This run uses the ASAP7 PDK with modified .lib files. The gates' delay, capacitance and power values were changed, so the results differ from those of the original ASAP7. The other PDK files (.lef, .gds, wire RC) are unchanged.

File: src/rtl/pc_sequencer.sv
// Program-counter sequencer: PC stepping, branch redirect through the
// lookup table, run/stop control and a saturating cycle counter.
module pc_sequencer #(
  parameter int PC_W  = 8,
  parameter int KEY_W = 8,
  parameter int CNT_W = 16
) (
  input  logic             clk,
  input  logic             rst_n,
  input  logic             start,
  input  logic [PC_W-1:0]  start_addr,
  input  logic             stall,
  input  logic             br_taken,
  input  logic [KEY_W-1:0] br_key,
  input  logic             halt_instr,
  output logic [KEY_W-1:0] lut_key,
  input  logic [PC_W-1:0]  lut_addr,
  output logic [PC_W-1:0]  pc,
  output logic             instr_valid,
  output logic             running,
  output logic             done,
  output logic [CNT_W-1:0] cycle_cnt
);

  typedef enum logic [1:0] {
    IDLE,
    RUN,
    FLUSH,
    DONE
  } state_t;

  state_t           state;
  state_t           state_nxt;
  logic [PC_W-1:0]  pc_nxt;
  logic [CNT_W-1:0] cnt_nxt;

  assign running     = (state == RUN) || (state == FLUSH);
  assign done        = (state == DONE);
  assign instr_valid = (state == RUN) && !stall;
  assign lut_key     = (state == RUN) ? br_key : '0;

  always_comb begin
    state_nxt = state;
    pc_nxt    = pc;
    cnt_nxt   = cycle_cnt;
    if (running && (cycle_cnt != '1)) begin
      cnt_nxt = cycle_cnt + 1'b1;
    end
    unique case (state)
      IDLE, DONE: begin
        if (start) begin
          pc_nxt    = start_addr;
          cnt_nxt   = '0;
          state_nxt = RUN;
        end
      end
      RUN: begin
        // halt wins over a simultaneous taken branch
        if (!stall) begin
          if (halt_instr) begin
            state_nxt = DONE;
          end else if (br_taken) begin
            pc_nxt    = lut_addr;
            state_nxt = FLUSH;
          end else begin
            pc_nxt = pc + 1'b1;
          end
        end
      end
      FLUSH: begin
        if (!stall) begin
          state_nxt = RUN;
        end
      end
      default: begin
        state_nxt = IDLE;
      end
    endcase
  end

  always_ff @(posedge clk or negedge rst_n) begin
    if (!rst_n) begin
      state     <= IDLE;
      pc        <= '0;
      cycle_cnt <= '0;
    end else begin
      state     <= state_nxt;
      pc        <= pc_nxt;
      cycle_cnt <= cnt_nxt;
    end
  end

endmodule
File: config.mk
export PLATFORM = asap7
export DESIGN_NAME = pc_sequencer
export DESIGN_NICKNAME = d
export VERILOG_FILES = /design/src/rtl/pc_sequencer.sv
export SDC_FILE = /design/constraint.sdc
export NUM_CORES = 1
export LEC_CHECK = 0
export ABC_AREA = 1
export BC_NLDM_LIB_FILES = /design/modified/asap7sc7p5t_AO_RVT_FF_nldm_211120.lib /design/modified/asap7sc7p5t_INVBUF_RVT_FF_nldm_220122.lib /design/modified/asap7sc7p5t_OA_RVT_FF_nldm_211120.lib /design/modified/asap7sc7p5t_SIMPLE_RVT_FF_nldm_211120.lib /design/modified/asap7sc7p5t_SEQ_RVT_FF_nldm_220123.lib
export BUFFER_PORTS_ARGS = -buffer_cell BUFx2_ASAP7_75t_R
export CORE_AREA = 1 1 8.6 8.8
export CORNER = BC
export DETAILED_ROUTE_END_ITERATION = 8
export DIE_AREA = 0 0 9.6 9.8
export MAX_ROUTING_LAYER = M5
export PLACE_DENSITY_LB_ADDON = 0.2
export SLEW_MARGIN = 20
export SYNTH_ARGS = -nofsm -noshare
export SYNTH_HDL_FRONTEND = slang
export SYNTH_SLANG_ARGS = --single-unit
File: constraint.sdc
# times in ps, capacitances in fF
create_clock -name clk -period 190 [get_ports clk]
set_clock_uncertainty 15 [all_clocks]
set_input_delay 19 -clock clk [delete_from_list [all_inputs] [get_ports clk]]
set_output_delay 19 -clock clk [all_outputs]
set_load 1 [all_outputs]
File: asap7_excerpts/config.mk
# Some lines of asap7/config.mk
# The design's config.mk overrides what is set with ?=.
export DONT_USE_CELLS          = *x1p*_ASAP7* *xp*_ASAP7*
export DONT_USE_CELLS          += SDF* ICG*
export MIN_ROUTING_LAYER       ?= M2
export MIN_CLK_ROUTING_LAYER   ?= M4
export MAX_ROUTING_LAYER       ?= M7
File: asap7_excerpts/tech.lef
# Some lines of asap7/lef/asap7_tech_1x_201209.lef
LAYER M1
  TYPE ROUTING ;
  DIRECTION VERTICAL ;
  PITCH 0.036 ;
  WIDTH 0.018 ;
END M1
LAYER M2
  TYPE ROUTING ;
  DIRECTION HORIZONTAL ;
  WIDTH 0.018 ;
  PITCH 0.045 0.036 ;
END M2
LAYER M3
  TYPE ROUTING ;
  DIRECTION VERTICAL ;
  PITCH 0.036 ;
  WIDTH 0.018 ;
END M3
LAYER M4
  TYPE ROUTING ;
  DIRECTION HORIZONTAL ;
  PITCH 0.048 ;
  WIDTH 0.024 ;
END M4
LAYER M5
  TYPE ROUTING ;
  DIRECTION VERTICAL ;
  PITCH 0.048 ;
  WIDTH 0.024 ;
END M5
LAYER M6
  TYPE ROUTING ;
  DIRECTION HORIZONTAL ;
  PITCH 0.064 ;
  WIDTH 0.032 ;
END M6
LAYER M7
  TYPE ROUTING ;
  DIRECTION VERTICAL ;
  PITCH 0.064 ;
  WIDTH 0.032 ;
  TYPE ROUTING ;
  DIRECTION VERTICAL ;
END M7
# Some lines of asap7/lef/asap7sc7p5t_28_R_1x_220121a.lef
SITE asap7sc7p5t
  CLASS CORE ;
  SIZE 0.054 BY 0.270 ;
END asap7sc7p5t
File: asap7_excerpts/setRC.tcl
# Some lines of asap7/setRC.tcl
# Resistance in kohm and capacitance in fF, per um of wire. Final timing uses extracted values instead.
set_layer_rc -layer M2 -resistance 4.62311E-02 -capacitance 1.84542E-01
set_layer_rc -layer M3 -resistance 3.63251E-02 -capacitance 1.53955E-01
set_layer_rc -layer M4 -resistance 2.03083E-02 -capacitance 1.89434E-01
set_layer_rc -layer M5 -resistance 1.93005E-02 -capacitance 1.71593E-01
set_layer_rc -layer M6 -resistance 1.18619E-02 -capacitance 1.76146E-01
set_layer_rc -layer M7 -resistance 1.25311E-02 -capacitance 1.47030E-01
set_wire_rc -signal -resistance 3.23151E-02 -capacitance 1.73323E-01
set_wire_rc -clock -resistance 5.13971E-02 -capacitance 1.44549E-01
File: asap7_excerpts/modified/cells.lib
/* Modified .lib (not the original ASAP7 values) */
/* An excerpt, not the whole library; the values are the modified ones that the flow read. It holds,
   for a selection of cell families, the type with the most instances after synthesis of run 1. It
   also covers part of the worst setup path after layout of run 1. Some of that path's arcs have
   their delay table, with only the index points near the path's slews and loads. The other tables
   are samples, cut to their first index points. All files have the units and conditions of the
   first. Everything else is left out. */
/* /design/modified/asap7sc7p5t_AO_RVT_FF_nldm_211120.lib (modified) */
library (asap7sc7p5t_AO_RVT_FF_nldm_211120) {
  delay_model : table_lookup;
  capacitive_load_unit (1,ff);
  leakage_power_unit : "1pW";
  time_unit : "1ps";
  voltage_unit : "1V";
  input_threshold_pct_fall : 50;
  input_threshold_pct_rise : 50;
  nom_voltage : 0.77;
  output_threshold_pct_fall : 50;
  output_threshold_pct_rise : 50;
  slew_lower_threshold_pct_fall : 10;
  slew_lower_threshold_pct_rise : 10;
  slew_upper_threshold_pct_fall : 90;
  slew_upper_threshold_pct_rise : 90;
  lu_table_template (delay_template_7x7_x1) {
    variable_1 : input_net_transition;
    variable_2 : total_output_net_capacitance;
  }
  cell (AO21x1_ASAP7_75t_R) {
    area : 0.08748;
    leakage_power () {
      value : 70.533;
    }
    pin (Y) {
      direction : output;
      function : "(A1 * A2) + (B)";
    }
    pin (A1) {
      direction : input;
      capacitance : 0.79981;
    }
    pin (A2) {
      direction : input;
      capacitance : 0.818083;
    }
    pin (B) {
      direction : input;
      capacitance : 0.818457;
    }
  }
  cell (AO21x2_ASAP7_75t_R) {
    area : 0.10206;
    pin (Y) {
      direction : output;
      function : "(A1 * A2) + (B)";
      timing () {
        related_pin : "A2";
        timing_sense : positive_unate;
        timing_type : combinational;
        cell_rise (delay_template_7x7_x1) {
          index_1 ("10, 20, 40");
          index_2 ("5.76, 11.52, 23.04");
          values ( \
            "18.5242, 24.8074, 36.868", \
            "20.585, 26.8574, 38.9811", \
            "23.6641, 29.968, 42.1132" \
          );
        }
      }
    }
    pin (A1) {
      direction : input;
      capacitance : 0.799329;
    }
    pin (A2) {
      direction : input;
      capacitance : 0.81987;
    }
    pin (B) {
      direction : input;
      capacitance : 0.820196;
    }
  }
}
/* /design/modified/asap7sc7p5t_INVBUF_RVT_FF_nldm_220122.lib (modified) */
library (asap7sc7p5t_INVBUF_RVT_FF_nldm_211120) {
  lu_table_template (delay_template_7x7_x1) {
    variable_1 : input_net_transition;
    variable_2 : total_output_net_capacitance;
  }
  cell (BUFx3_ASAP7_75t_R) {
    area : 0.08748;
    pin (Y) {
      direction : output;
      function : "A";
      timing () {
        related_pin : "A";
        timing_sense : positive_unate;
        timing_type : combinational;
        cell_rise (delay_template_7x7_x1) {
          index_1 ("20, 40");
          index_2 ("5.76, 11.52, 23.04");
          values ( \
            "14.684, 18.4741, 25.881", \
            "17.3236, 21.1802, 28.5543" \
          );
        }
      }
    }
    pin (A) {
      direction : input;
      capacitance : 0.762864;
    }
  }
  cell (BUFx6f_ASAP7_75t_R) {
    area : 0.1458;
    leakage_power () {
      value : 180.042;
    }
    pin (Y) {
      direction : output;
      function : "A";
    }
    pin (A) {
      direction : input;
      capacitance : 1.46648;
    }
  }
  cell (INVx1_ASAP7_75t_R) {
    area : 0.04374;
    leakage_power () {
      value : 28.3761;
    }
    pin (Y) {
      direction : output;
      function : "!A";
    }
    pin (A) {
      direction : input;
      capacitance : 0.717902;
    }
  }
  cell (INVx3_ASAP7_75t_R) {
    area : 0.0729;
    pin (Y) {
      direction : output;
      function : "!A";
      timing () {
        related_pin : "A";
        timing_sense : negative_unate;
        timing_type : combinational;
        cell_fall (delay_template_7x7_x1) {
          index_1 ("20, 40");
          index_2 ("1.44, 2.88, 5.76");
          values ( \
            "4.30167, 5.84829, 8.21427", \
            "5.33735, 7.36739, 10.5526" \
          );
        }
      }
    }
    pin (A) {
      direction : input;
      capacitance : 2.05742;
    }
  }
}
/* /design/modified/asap7sc7p5t_OA_RVT_FF_nldm_211120.lib (modified) */
library (asap7sc7p5t_OA_RVT_FF_nldm_211120) {
  lu_table_template (delay_template_7x7_x1) {
    variable_1 : input_net_transition;
    variable_2 : total_output_net_capacitance;
  }
  power_lut_template (power_template_7x7_x1) {
    variable_1 : input_transition_time;
    variable_2 : total_output_net_capacitance;
  }
  cell (OAI21x1_ASAP7_75t_R) {
    area : 0.11664;
    leakage_power () {
      value : 112.637;
    }
    pin (Y) {
      direction : output;
      function : "(!A1 * !A2) + (!B)";
      timing () {
        related_pin : "A1";
        timing_sense : negative_unate;
        timing_type : combinational;
        cell_rise (delay_template_7x7_x1) {
          index_1 ("5, 10");
          index_2 ("0.72, 1.44, 2.88");
          values ( \
            "5.03191, 6.29643, 8.74302", \
            "6.02548, 7.27016, 9.72424" \
          );
        }
      }
      internal_power () {
        related_pin : "B";
        when : "(!A1 * A2)";
        rise_power (power_template_7x7_x1) {
          index_1 ("5, 10, 20");
          index_2 ("0.72, 1.44");
          values ( \
            "0.354181, 0.36103", \
            "0.345977, 0.350109", \
            "0.346075, 0.349211" \
          );
        }
      }
    }
    pin (A1) {
      direction : input;
      capacitance : 1.62337;
    }
    pin (A2) {
      direction : input;
      capacitance : 1.41339;
    }
    pin (B) {
      direction : input;
      capacitance : 1.80635;
    }
  }
}
/* /design/modified/asap7sc7p5t_SIMPLE_RVT_FF_nldm_211120.lib (modified) */
library (asap7sc7p5t_SIMPLE_RVT_FF_nldm_250407) {
  lu_table_template (delay_template_7x7) {
    variable_1 : input_net_transition;
    variable_2 : total_output_net_capacitance;
  }
  power_lut_template (power_template_7x7) {
    variable_1 : input_transition_time;
    variable_2 : total_output_net_capacitance;
  }
  cell (AND3x1_ASAP7_75t_R) {
    area : 0.08748;
    cell_leakage_power : 58.0341;
    leakage_power () {
      value : 58.0341;
    }
    pin (Y) {
      direction : output;
      function : "(A * B * C)";
      timing () {
        related_pin : "A";
        timing_sense : positive_unate;
        timing_type : combinational;
        cell_rise (delay_template_7x7) {
          index_1 ("5, 10");
          index_2 ("0.72, 1.44, 2.88");
          values ( \
            "12.3465, 14.3531, 17.7795", \
            "13.3308, 15.3262, 18.7473" \
          );
        }
      }
    }
    pin (A) {
      direction : input;
      capacitance : 0.888518;
    }
    pin (B) {
      direction : input;
      capacitance : 0.832928;
    }
    pin (C) {
      direction : input;
      capacitance : 0.877767;
    }
  }
  cell (NAND2x1_ASAP7_75t_R) {
    area : 0.08748;
    cell_leakage_power : 64.2601;
    leakage_power () {
      value : 64.2601;
    }
    pin (Y) {
      direction : output;
      function : "(!A) + (!B)";
    }
    pin (A) {
      direction : input;
      capacitance : 1.20846;
    }
    pin (B) {
      direction : input;
      capacitance : 1.21022;
    }
  }
  cell (NAND2x2_ASAP7_75t_R) {
    area : 0.1458;
    pin (Y) {
      direction : output;
      function : "(!A) + (!B)";
      timing () {
        related_pin : "B";
        timing_sense : negative_unate;
        timing_type : combinational;
        cell_rise (delay_template_7x7) {
          index_1 ("5, 10");
          index_2 ("2.88, 5.76, 11.52");
          values ( \
            "6.50072, 9.57349, 15.5292", \
            "7.73226, 10.8197, 16.8151" \
          );
        }
      }
    }
    pin (A) {
      direction : input;
      capacitance : 2.35098;
    }
    pin (B) {
      direction : input;
      capacitance : 2.48837;
    }
  }
  cell (NOR2x1_ASAP7_75t_R) {
    area : 0.08748;
    cell_leakage_power : 59.176;
    leakage_power () {
      value : 59.176;
    }
    pin (Y) {
      direction : output;
      function : "(!A * !B)";
      timing () {
        related_pin : "A";
        timing_sense : negative_unate;
        timing_type : combinational;
        cell_rise (delay_template_7x7) {
          index_1 ("5, 10");
          index_2 ("0.72, 1.44");
          values ( \
            "4.39324, 5.61638", \
            "5.18236, 6.44454" \
          );
        }
      }
      internal_power () {
        related_pin : "B";
        rise_power (power_template_7x7) {
          index_1 ("5, 10, 20");
          index_2 ("0.72, 1.44");
          values ( \
            "0.588605, 0.602207", \
            "0.573481, 0.584762", \
            "0.570809, 0.576532" \
          );
        }
      }
    }
    pin (A) {
      direction : input;
      capacitance : 1.47074;
    }
    pin (B) {
      direction : input;
      capacitance : 1.49066;
    }
  }
  cell (OR4x1_ASAP7_75t_R) {
    area : 0.10206;
    cell_leakage_power : 62.8269;
    leakage_power () {
      value : 62.8269;
    }
    pin (Y) {
      direction : output;
      function : "(A) + (B) + (C) + (D)";
      timing () {
        related_pin : "A";
        timing_sense : positive_unate;
        timing_type : combinational;
        cell_rise (delay_template_7x7) {
          index_1 ("5, 10");
          index_2 ("0.72, 1.44");
          values ( \
            "7.24975, 8.74663", \
            "8.28562, 9.7843" \
          );
        }
      }
    }
    pin (A) {
      direction : input;
      capacitance : 0.663499;
    }
    pin (B) {
      direction : input;
      capacitance : 0.619781;
    }
    pin (C) {
      direction : input;
      capacitance : 0.618457;
    }
    pin (D) {
      direction : input;
      capacitance : 0.636747;
    }
  }
  cell (TIEHIx1_ASAP7_75t_R) {
    area : 0.04374;
    cell_leakage_power : 1.1416;
    leakage_power () {
      value : 1.1416;
    }
    pin (H) {
      direction : output;
      function : "1";
    }
  }
  cell (XOR2x2_ASAP7_75t_R) {
    area : 0.16038;
    cell_leakage_power : 96.2092;
    leakage_power () {
      value : 96.2092;
    }
    pin (Y) {
      direction : output;
      function : "(A * !B) + (!A * B)";
      timing () {
        related_pin : "A";
        timing_sense : non_unate;
        timing_type : combinational;
        cell_rise (delay_template_7x7) {
          index_1 ("5, 10, 20");
          index_2 ("1.44, 2.88, 5.76");
          values ( \
            "20.185, 22.444, 26.2896", \
            "21.4671, 23.7298, 27.5746", \
            "23.697, 25.9616, 29.8088" \
          );
        }
      }
    }
    pin (A) {
      direction : input;
      capacitance : 1.42403;
    }
    pin (B) {
      direction : input;
      capacitance : 1.54689;
    }
  }
}
/* /design/modified/asap7sc7p5t_SEQ_RVT_FF_nldm_220123.lib (modified) */
library (asap7sc7p5t_SEQ_RVT_FF_nldm_220123) {
  lu_table_template (delay_template_7x7) {
    variable_1 : input_net_transition;
    variable_2 : total_output_net_capacitance;
  }
  power_lut_template (passive_power_template_7x1) {
    variable_1 : input_transition_time;
  }
  cell (DFFASRHQNx1_ASAP7_75t_R) {
    area : 0.37908;
    leakage_power () {
      value : 175.417;
    }
    pin (QN) {
      direction : output;
      function : "IQN";
      timing () {
        related_pin : "CLK";
        timing_sense : non_unate;
        timing_type : rising_edge;
        cell_rise (delay_template_7x7) {
          index_1 ("20, 40, 80");
          index_2 ("1.44, 2.88, 5.76, 11.52");
          values ( \
            "26.8255, 30.3247, 36.1321, 46.0283", \
            "29.1815, 32.6816, 38.4886, 48.3809", \
            "32.2716, 35.7695, 41.573, 51.4706" \
          );
        }
      }
    }
    pin (CLK) {
      direction : input;
      capacitance : 0.508184;
      internal_power () {
        when : "(!D * !RESETN * !SETN * !QN)";
        rise_power (passive_power_template_7x1) {
          index_1 ("5, 10");
          values ( \
            "0.311085, 0.306584" \
          );
        }
      }
    }
    pin (D) {
      direction : input;
      capacitance : 0.629663;
    }
    pin (RESETN) {
      direction : input;
      capacitance : 0.810938;
    }
    pin (SETN) {
      direction : input;
      capacitance : 1.1761;
    }
    ff (IQN,IQNN) {
      clear : "!SETN";
      clocked_on : "CLK";
      next_state : "!D";
      preset : "!RESETN";
    }
  }
}
(results with the modified .lib)
* Word level (Yosys, flattened, before mapping)
Cells that the tools add are included.
Widths: inputs -> output; s select.
** Storage, ports and cells
- Word-level logic and storage cells :: 38
- Register bits after elaboration :: 26
- Bits of input ports :: 30
- Output and inout port bits :: 35
** Operators by class
- Mux-type cells :: 15
- Equality and inequality tests :: 9
- Reductions and logical operators :: 9
- Add/subtract/negate cells :: 2
** Operators with widths (count)
- $mux 16 :: 3
- $mux 8 :: 5
- $add 16x1->16 const B :: 1
- $ne 16x16->1 const B :: 1
- $pmux 8 s2 :: 1
- $mux 2 :: 5
- $add 8x1->8 const B :: 1
- $ne 2x2->1 const B :: 4
- $reduce_and 4->1 :: 2
- $pmux 2 s3 :: 1
- $eq 2x2->1 const B :: 2
- $ne 3x3->1 const B :: 1
- $eq 2x1->1 const B :: 1
- $logic_and 1x1->1 :: 2
- $logic_not 2->1 :: 1
- $reduce_bool 2->1 :: 1
- $reduce_or 2->1 :: 1
- $logic_not 1->1 :: 1
- $logic_or 1x1->1 :: 1

* Longest topological paths before layout
Gate-level depths: netlist of run 1.
- Word-level depth :: 6
- Depth in mapped cells :: 10
- Mapped depth without buffers :: 10

* Worst setup path after synthesis of run 1
No wires, ideal clock.
- Path type :: register -> register
- Start point :: reg state[0]
- End point :: reg pc[2]
- Data arrival time :: 124.8 ps
- Clock period less this slack :: 148.7 ps
- Cell stages (with the launch flop) :: 10
- Path slack :: 41.3 ps
- Data required time :: 166.1 ps
- Cells stage by stage :: DFFASRHQNx1 INVx3 BUFx4f NOR2x2 INVx2 OA21x2 NAND2x2 BUFx6f AO21x2 OAI21x1
** On the way
- Cells in the longest elaborated chain, start to end :: 4
- Elaborated cells on any way between the ends :: 10
- Classes of those cells :: 5 x eq/ne; 1 x mux; 4 x reduce/logical
** RTL lines
- from (decl) :: line 32 : state_t state;
- from (signal assigned) :: line 87 : state <= state_nxt;
- $eq 2x2->1 or $logic_not 2->1 (tied branches) :: line 49 : unique case (state)
- $reduce_or 2->1 :: line 49
- $ne 2x2->1 (no line) or $reduce_bool 2->1 (tied branches)
- $reduce_and 4->1 (no line)
- to (signal assigned) :: line 88 : pc <= pc_nxt;
- to (decl) :: line 18 : output logic [PC_W-1:0] pc,
Several ways; a longest one is shown, not always the timed one.
A chain may end at the register's enable or synchronous reset.

* Final worst setup path of run 1
- Start point :: reg state[0]
- End point :: reg pc[5]
The elaborated chain is that of the path after synthesis.

* Cells and area after synthesis of run 1, for the excerpt's cell types
** Cells by type
- INVx1 :: count 39, area of all instances 1.706 um^2
- NOR2x1 :: count 34, area of all instances 2.974 um^2
- DFFASRHQNx1 :: count 26, area of all instances 9.856 um^2
- NAND2x1 :: count 22, area of all instances 1.925 um^2
- OAI21x1 :: count 18, area of all instances 2.100 um^2
- AND3x1 :: count 13, area of all instances 1.137 um^2
- AO21x1 :: count 12, area of all instances 1.050 um^2
- OR4x1 :: count 6, area of all instances 0.612 um^2
- XOR2x2 :: count 5, area of all instances 0.802 um^2
- NAND2x2 :: count 4, area of all instances 0.583 um^2
- BUFx6f :: count 3, area of all instances 0.437 um^2
- AO21x2 :: count 2, area of all instances 0.204 um^2
- INVx3 :: count 2, area of all instances 0.146 um^2
- BUFx3 :: count 1, area of all instances 0.087 um^2
- TIEHIx1 :: count 1, area of all instances 0.044 um^2
- types not in the excerpt (15) :: count 52, area of all instances 5.934 um^2
- all cells :: count 240, area of all instances 29.597 um^2

* Slew, load and delay along the final worst setup path of run 1
Loads are pin plus wire capacitance. Wire resistance can move a delay away from a plain table lookup.
** Start of the path
- Path type :: register -> register
- Launch clock arrival :: 26.9 ps
** Arc by arc
- DFFASRHQNx1 :: arc CLK to QN, transitions rise to rise, input wire delay 0.0 ps, input slew 24.5 ps, load 4.30 fF, arc delay 33.6 ps, output arrival 60.5 ps
- INVx3 :: arc A to Y, transitions rise to fall, input wire delay 0.1 ps, input slew 22.1 ps, load 3.60 fF, arc delay 6.4 ps, output arrival 67.0 ps
- NAND2x2 :: arc B to Y, transitions fall to rise, input wire delay 0.5 ps, input slew 8.6 ps, load 7.67 fF, arc delay 12.2 ps, output arrival 79.7 ps
- BUFx3 :: arc A to Y, transitions rise to rise, input wire delay 0.5 ps, input slew 23.1 ps, load 17.20 fF, arc delay 20.7 ps, output arrival 100.8 ps
- AO21x2 :: arc A2 to Y, transitions rise to rise, input wire delay 0.9 ps, input slew 29.7 ps, load 5.84 fF, arc delay 21.9 ps, output arrival 123.6 ps
- NAND2x2 :: arc B to Y, transitions rise to fall, input wire delay 0.5 ps, input slew 17.6 ps, load 18.79 fF, arc delay 19.4 ps, output arrival 143.5 ps
- AO21x1 :: arc B to Y, transitions fall to fall, input wire delay 2.3 ps, input slew 38.7 ps, load 1.66 fF, arc delay 19.0 ps, output arrival 164.8 ps
- OAI21x1 :: arc A1 to Y, transitions fall to rise, input wire delay 0.1 ps, input slew 9.8 ps, load 0.68 fF, arc delay 5.9 ps, output arrival 170.8 ps
- BUFx2 :: arc A to Y, transitions rise to rise, input wire delay 0.0 ps, input slew 7.0 ps, load 0.77 fF, arc delay 8.9 ps, output arrival 179.8 ps
** End of the path
- Data arrival time :: 179.8 ps
- Data required time :: 195.9 ps
- Path slack :: 16.1 ps

(results with the modified .lib)
==> flow_summary.toml, run 1 <==
[status]
status = "completed"

[yosys]
synth_area_leaders = "DFFASRHQNx1, NOR2x1, OAI21x1"
synth_compound_area_share_pct = 22.0
synth_area_per_cell_um2 = 0.123
yosysUniqueCellTypes = 30
yosys.area_share.simple_pct = 32.1
synth_commonest_cells = "INVx1, NOR2x1, DFFASRHQNx1"
synth_comb_area_leader = "simple AND/OR/NAND/NOR gates"
async_flop_share_pct = 100
yosys.cell_count.top_type = "INVx1"
synth_top_area_share_pct = 33.3
ys_ff_latch = 26
yosysWarnings = 1
synthAdderAreaFrac_pct = 0
synth_area_um2 = 29.6
ys.flop_type = "DFFASRHQNx1"
yosysSeqAreaShare_pct = 33.3
synth_xor_xnor_area_share_pct = 2.71
yosysTopAreaCell = "DFFASRHQNx1"
syn_inst = 240

[detailed_routing]
route.detailed.drc = 0
drt_iter0_drc = 55
wl_m2_um = 224
wl_m3_um = 276
via_per_inst = 5.77
routed_wl_um = 592
via_count = 2360
wl_m4_um = 55
antenna_left = 0
wl_per_cell_um = 1.45
first_pass_iters = 3

[grt]
grt_max_degree = 27
grt_pass1_vias = 2262
grt_usage_pct = 10.4
gr-total-overflow = 0
grt_pass1_wl_um = 994

[timing]
finalCriticalPeriod_ps = 174
slew_headroom_pct = 79.6
tns_ps = 0
worstMarginPinSlew_ps = 65.4
report.final.slew_viol_count = 0
rsz0062_at_grt = "no"
fmax_ghz = 5.75
finalCritPeriodShare_pct = 91.5
finalWorstSetupSlack_ps = 16.1
timing_hold_violations_final = 0
setup_viol = 0

[critical_path]
cp-end-kind = "flip-flop"
critPathRequiredTime_ps = 196
reg2reg_depth = 8
critPathKind = "flip-flop to flip-flop"
cp.arrival_ps = 180
rrSetupSlack_ps = 16
startpoint_type = "flip-flop"
cp_max_fo = 15
r2r_start = "state[0]"
worstReg2RegEnd = "pc[5]"

[power_and_ir_drop]
p_clk_share_pct = 6.7
intPower_mw = 0.628
power_frac_seq_pct = 22.1
cellPowerDensity_nw_per_um2 = 35700
ir_worst_vdd_mv = 8.34
p_switching_mw = 0.749
swShare_pct = 54.4
pwr-share-comb_pct = 71.2
p_leak_nw = 17.6

[clocking]
ctsHoldBuffers = 22
clock_latency_ps = 28
clk_path_buf_depth = 2
numCtsBuffers = 3
cts.clk_slew.worst_paths_ps = 26
cts_setup_buffers = 0
cts_resized = 0
cts-root-buf = "BUFx2"
cts.sinks = 26
cts_tree = "done"
htreeDepth = 1

[placed_design]
dp_hpwl_um = 471
dpl_cell_area_um2 = 36.7
gp_congestion = 0.596
numPortBuffers = 64
detailedPlace.worstSlack_ps = 23.3

[floorplan]
dieArea_um2 = 94.1
std_cell_rows = 28
pin_count = 65
die_y_um = 9.80
dieWidth_um = 9.60
initial_core_util_pct = 51.8
core-area_um2 = 57.2

[finish]
n_antenna_cell = 0
layout.nets = 384
regArea_um2 = 9.86
drive_gt1_share_pct = 40.2
area_growth_syn_to_layout_pct = 30.2
multi_input_area_um2 = 16.8
final_cell_area_um2 = 38.5
n_fill_cell = 350

[flow_run]
maxCapViolCount = 0

[worst_hold_path]
min_path_type = "primary input to asynchronous set/reset pin"
## area by class of cell
cell class / instances / share of cell area (%)
Tap cell: 56 / 4.24
Timing Repair Buffer: 92 / 17.6
Clock buffer: 3 / 0.567
Tie cell: 26 / 2.95
Clock inverter: 1 / 0.189
Multi-Input combinational cell: 161 / 43.6
Inverter: 44 / 5.26
Sequential cell: 26 / 25.6
## layout by cell type (no fill, tap or decap), types with 6 or more instances in the layout
cell	instances
NOR2x1	34
AO21x1	12
AND2x2	8
DFFASRHQNx1	26
TIEHIx1	26
INVx1	39
BUFx3	6
OAI21x1	18
NAND2x1	22
AOI21x1	11
OA21x2	11
OR4x1	6
AND3x1	13
BUFx2	89
## routing by layer
metal / up-vias / track usage [%] / share of wire (%)
M1: 956 / - / -
M2: 1230 / 17.9 / 38
M4: 40 / 2.15 / 9.3
M6: 0 / - / 0
M7: - / - / 0
M5: 0 / 3.17 / 6.1
M3: 134 / 15.7 / 47
## through the flow
stage          cells  utilization [%]  power [mW]  hold WS [ps]
2_1_floorplan    265                -        1.11         -6.14
3_3_place_gp     383             64.1        1.25          16.3
3_5_place_dp     383             64.1        1.26          16.8
4_1_cts          409             67.4        1.38          2.23
5_1_grt          409             67.4        1.43          2.93
6_report         409             67.4        1.38          1.25
## cells by family after synthesis
kind of cell,count (synthesis)
AOI/OAI and AO/OA,58
buffers and inverters,52
xor gates and xnor gates,5
and+or+nand+nor,98
DFF,26
other,1
## worst max-delay path, cell delays in order (launching register included)
cell and delay, ps:
DFFASRHQNx1 34, INVx3 6, NAND2x2 12, BUFx3 21, AO21x2 22, NAND2x2 19
AO21x1 19, OAI21x1 6, BUFx2 9
## worst max-delay path by stage
stage	start	to	slack, ps	depth (start not counted)
final	state[0]	pc[5]	16	8
after global routing	state[0]	pc[5]	12	8
after CTS	state[0]	pc[2]	16	8
after detailed placement	state[0]	cycle_cnt[5]	23	9
after global placement	state[0]	cycle_cnt[5]	26	9
after floorplan	state[0]	pc[2]	41	9
## state kept, by name (all words and copies together) (netlist names)
register   cells
pc             8
state          2
cycle_cnt     16
## power by group through the flow
stage	Clock (mW)	Combinational [mW]	Sequential, mW
floorplan	0	0.807	0.304
global placement	0	0.939	0.309
detailed placement	0	0.945	0.310
CTS	0.0932	0.985	0.305
global route	0.0971	1.02	0.309
finish	0.0918	0.981	0.304
Note: power is estimated with default switching activity, not from simulation.
==> inputs of run 2 (changes only) <==
CORE_AREA = 1 1 7.8 9.6   (was 1 1 8.6 8.8)
DIE_AREA = 0 0 8.8 10.6   (was 0 0 9.6 9.8)
HOLD_SLACK_MARGIN = 8.0   (was not set)
(results with the modified .lib)
==> flow_summary.toml, run 2 (synthesis results as in run 1) <==
[timing]
finalCritPeriodShare_pct = 93.0
rsz0062_at_grt = "no"
setup_viol = 0
holdWs_ps = 8.82
finalWorstSetupSlack_ps = 13.3
finalCriticalPeriod_ps = 177
fmax_ghz = 5.66
worstMarginPinSlew_ps = 67.4
slew_headroom_pct = 78.9
tns_ps = 0
timing_hold_violations_final = 0
report.final.slew_viol_count = 0

[critical_path]
cp-end-kind = "flip-flop"
reg2reg_depth = 8
critPathKind = "flip-flop to flip-flop"
r2r_start = "state[0]"
cp_max_fo = 15
startpoint_type = "flip-flop"
cp-startpoint = "state[0]"
critPathRequiredTime_ps = 193
cp.arrival_ps = 180

[clocking]
clk_path_buf_depth = 2
cts.sinks = 26
cts_tree = "done"
cts-root-buf = "BUFx2"
numCtsBuffers = 3
clock_latency_ps = 26
htreeDepth = 1
cts_resized = 0
cts.clk_slew.worst_paths_ps = 22

[placed_design]
numPortBuffers = 64
dp_hpwl_um = 473
detailedPlace.worstSlack_ps = 17.3
gp_congestion = 0.574
dp.cells = 389

[floorplan]
core-area_um2 = 56.5
dieArea_um2 = 93.3
std_cell_rows = 31
initial_core_util_pct = 52.4
die_y_um = 10.6
dieWidth_um = 8.80
pin_count = 65

[power_and_ir_drop]
power_frac_seq_pct = 21.6
intPower_mw = 0.667
p_clk_share_pct = 5.6
cellPowerDensity_nw_per_um2 = 35500
ir_worst_vdd_mv = 7.22
p_leak_nw = 18.2
swShare_pct = 53.1
p_switching_mw = 0.753
power.total_mw = 1.42
pwr-share-comb_pct = 72.8

[detailed_routing]
antenna_left = 0
wl_m3_um = 320
wl_m2_um = 220
via_count = 2459
route.detailed.drc = 0
via_per_inst = 5.69
wl_per_cell_um = 1.43
drt_iter0_drc = 35
first_pass_iters = 2
wl_m4_um = 46
routed_wl_um = 618

[finish]
layout.nets = 402
largest_reg_flops = 16
n_antenna_cell = 0
stdcell_count = 432
top_regs = "cycle_cnt x16, pc x8, state x2"
layout_common_cells = "BUFx2, INVx1, NOR2x1"
drive_gt1_share_pct = 43.0
area_growth_syn_to_layout_pct = 35.2
final_common_cell = "BUFx2"
largest-register = "cycle_cnt"

[worst_hold_path]
min_path_type = "primary input to flip-flop"
holdCritStartpoint = "start"
min_path_cells = 4

[grt]
gr-total-overflow = 0
grt_max_degree = 27
grt_pass1_wl_mm = 1.04
grt_usage_pct = 11.0
grt_pass1_vias = 2412

[status]
status = "completed"

[flow_run]
maxCapViolCount = 0
==> run 2: area by class of cell <==
type,instances,area [um^2]
multi-input combinational,161,16.8
clock buffer,3,0.219
sequential,26,9.86
fill,363,16.5
inverter,44,2.03
timing repair buffer,110,8.16
tie,26,1.14
tap,62,1.81
==> run 2: timing repair <==
item                                   in CTS  in global routing
hold buffers                               40                  0
endpoints found under the hold margin      37                  0
setup buffers                               0                  0
==> run 2: power groups by stage <==
| stage | clock network, mW | logic, mW | registers [mW] |
|---|---|---|---|
| CTS | 0.0822 | 1.03 | 0.307 |
| global route | 0.0868 | 1.08 | 0.312 |
| detailed placement | 0 | 0.946 | 0.312 |
| global placement | 0 | 0.942 | 0.311 |
| finish | 0.0802 | 1.03 | 0.306 |
| floorplan | 0 | 0.807 | 0.304 |
==> run 2: stage by stage <==
stage	utilization (%)	instance area [um^2]
CTS	70.8	40.0
detailed placement	65.3	36.9
global route	70.8	40.0
global placement	65.3	36.9
floorplan	-	30.7
finish	70.8	40.0
==> run 2: metal layers <==
metal	vias up	global-route usage, %	share of wire [%]
M6	0	-	0
M2	1320	16.6	36
M3	116	19.4	52
M7	-	-	0
M4	32	1.86	7.4
M1	991	-	-
M5	0	2.92	4.9
==> run 2: path summary, 6_finish.rpt <==
check / endpoint / slack [ps]
min in group asynchronous: cycle_cnt[13] / 12
max reg2reg: pc[3] / 13
min reg2reg: cycle_cnt[14] / 18
max in group asynchronous: pc[0] / 131
min: cycle_cnt[15] / 9
max: pc[3] / 13
==> run 2: worst max-delay path, stage by stage (launching register included) <==
cell and delay (ps):
DFFASRHQNx1 33, INVx3 14, NAND2x2 17, NOR2x2 7, AO21x2 20, NAND2x2 24, AND2x2 15, AO21x1 9
BUFx2 9
==> inputs of run 3 (changes only) <==
CORE_AREA = 1 1 10 7.5   (was 1 1 7.8 9.6)
DIE_AREA = 0 0 11 8.5   (was 0 0 8.8 10.6)
(results with the modified .lib)
==> flow_summary.toml, run 3 (synthesis results as in run 1) <==
[detailed_routing]
first_pass_iters = 2
route.detailed.drc = 0
antenna_left = 0
via_per_inst = 5.95
via_count = 2517
drt_iter0_drc = 40
wl_per_cell_um = 1.46
routed_wl_um = 616

[critical_path]
cp-end-kind = "flip-flop"
rrSetupSlack_ps = 11
critPathRequiredTime_ps = 195
reg2reg_depth = 8
cp.arrival_ps = 184
cp_max_fo = 15
critPathKind = "flip-flop to flip-flop"
startpoint_type = "flip-flop"
r2r_start = "state[0]"
worstReg2RegEnd = "pc[4]"

[power_and_ir_drop]
p_switching_mw = 0.773
cellPowerDensity_nw_per_um2 = 36700
ir_worst_vdd_mv = 19.1
power.total_mw = 1.47
power_frac_seq_pct = 20.7
pwr-share-comb_pct = 72.9
p_clk_share_pct = 6.4
swShare_pct = 52.7
intPower_mw = 0.695
p_leak_nw = 18.5

[clocking]
htreeDepth = 1
clock_latency_ps = 28
clk_path_buf_depth = 2
cts_tree = "done"
cts-root-buf = "BUFx2"
cts.clk_slew.worst_paths_ps = 26
cts.sinks = 26
numCtsBuffers = 3

[floorplan]
dieWidth_um = 11
core-area_um2 = 55.7
dieArea_um2 = 93.5
std_cell_rows = 23
initial_core_util_pct = 53.2
die_y_um = 8.50
pin_count = 65

[timing]
timing_hold_violations_final = 0
finalCritPeriodShare_pct = 94.2
finalCriticalPeriod_ps = 179
tns_ps = 0
rsz0062_at_grt = "no"
worstMarginPinSlew_ps = 64.0
fmax_ghz = 5.59
slew_headroom_pct = 80.0
setup_viol = 0
report.final.slew_viol_count = 0

[finish]
layout.nets = 408
multi_input_area_um2 = 16.8
largest-register = "cycle_cnt"
largest_reg_flops = 16
drive_gt1_share_pct = 44.0
regArea_um2 = 9.86
final_common_cell = "BUFx2"
n_antenna_cell = 0
stdcell_count = 423
area_growth_syn_to_layout_pct = 35.3
top_regs = "cycle_cnt x16, pc x8, state x2"
final_cell_area_um2 = 40.1
layout_common_cells = "BUFx2, INVx1, NOR2x1"
n_fill_cell = 326

[placed_design]
numPortBuffers = 64
dpl_cell_area_um2 = 36.3
dp_hpwl_um = 460
dp.cells = 372
gp_congestion = 0.577

[grt]
gr-total-overflow = 0
grt_max_degree = 27
grt_usage_pct = 10.8
grt_pass1_wl_mm = 1.02
grt_pass1_vias = 2400

[flow_run]
maxCapViolCount = 0

[worst_hold_path]
min_path_cells = 6
holdCritStartpoint = "start_addr[2]"
holdPathEnd = "pc[2]"
min_path_type = "primary input to flip-flop"

[status]
status = "completed"
-- run 3: cell count changes in the layout (fill, tap and decap cells not counted), sizes merged --
cell | before | now
BUF | 113 | 119
INV | 44 | 45
-- run 3: area by class of cell --
| type | count | share of cell area, % |
|---|---|---|
| clock inverters | 1 | 0.182 |
| repair buffers | 116 | 21.4 |
| clock buffers | 3 | 0.546 |
| well taps | 46 | 3.35 |
| inverters | 44 | 5.06 |
| flip-flops and latches | 26 | 24.6 |
| tie cells | 26 | 2.84 |
| multi-input cells | 161 | 42.0 |
-- run 3: worst max-delay path: stages (launching register included) --
cell and delay [ps]:
DFFASRHQNx1 34, INVx3 13, NAND2x2 15, BUFx3 20, OA21x2 18, NAND2x2 15
AO21x1 18, OAI21x1 6, BUFx2 9
-- run 3: worst max path at each step --
stage | cells past startpoint | slack, ps | end | start
global placement | 7 | 20 | pc[3] | state[0]
CTS | 8 | 7 | pc[3] | state[0]
detailed placement | 7 | 19 | pc[3] | state[0]
global route | 8 | 5 | pc[3] | state[0]
floorplan | 9 | 41 | pc[2] | state[0]
finish | 8 | 11 | pc[4] | state[0]
-- run 3: metal layers --
| metal | wire [um] | GRT usage (%) | vias to the layer above |
|---|---|---|---|
| M1 | - | - | 1004 |
| M2 | 246 | 19.1 | 1342 |
| M3 | 279 | 16.3 | 134 |
| M4 | 54 | 2.65 | 37 |
| M5 | 35 | 2.42 | 0 |
| M6 | 0 | - | 0 |
| M7 | 0 | - | - |
-- run 3: what timing repair did --
item | CTS | global route
hold buffers | 43 | 0
setup buffers | 0 | 4
hold endpoints to repair | 39 | 0
endpoints found under the setup margin | 0 | 1
gates resized for setup | 0 | 0
-- run 3: power by group through the flow --
stage / combinational [mW] / sequential [mW] / clock [mW]
after floorplan: 0.807 / 0.304 / 0
after global placement: 0.938 / 0.308 / 0
after detailed placement: 0.945 / 0.307 / 0
after CTS: 1.04 / 0.303 / 0.0944
after global routing: 1.12 / 0.308 / 0.0990
final: 1.07 / 0.304 / 0.0938
-- run 3: stage by stage --
step | util [%] | hold WS (ps) | setup WS [ps]
4_1_cts | 71.3 | 11.1 | 6.99
3_5_place_dp | 65.2 | 16.5 | 19.3
6_report | 71.9 | 11.1 | 11.0
5_1_grt | 71.9 | 11.8 | 4.67
3_3_place_gp | 65.2 | 16.4 | 20.2
2_1_floorplan | - | -6.14 | 41.3
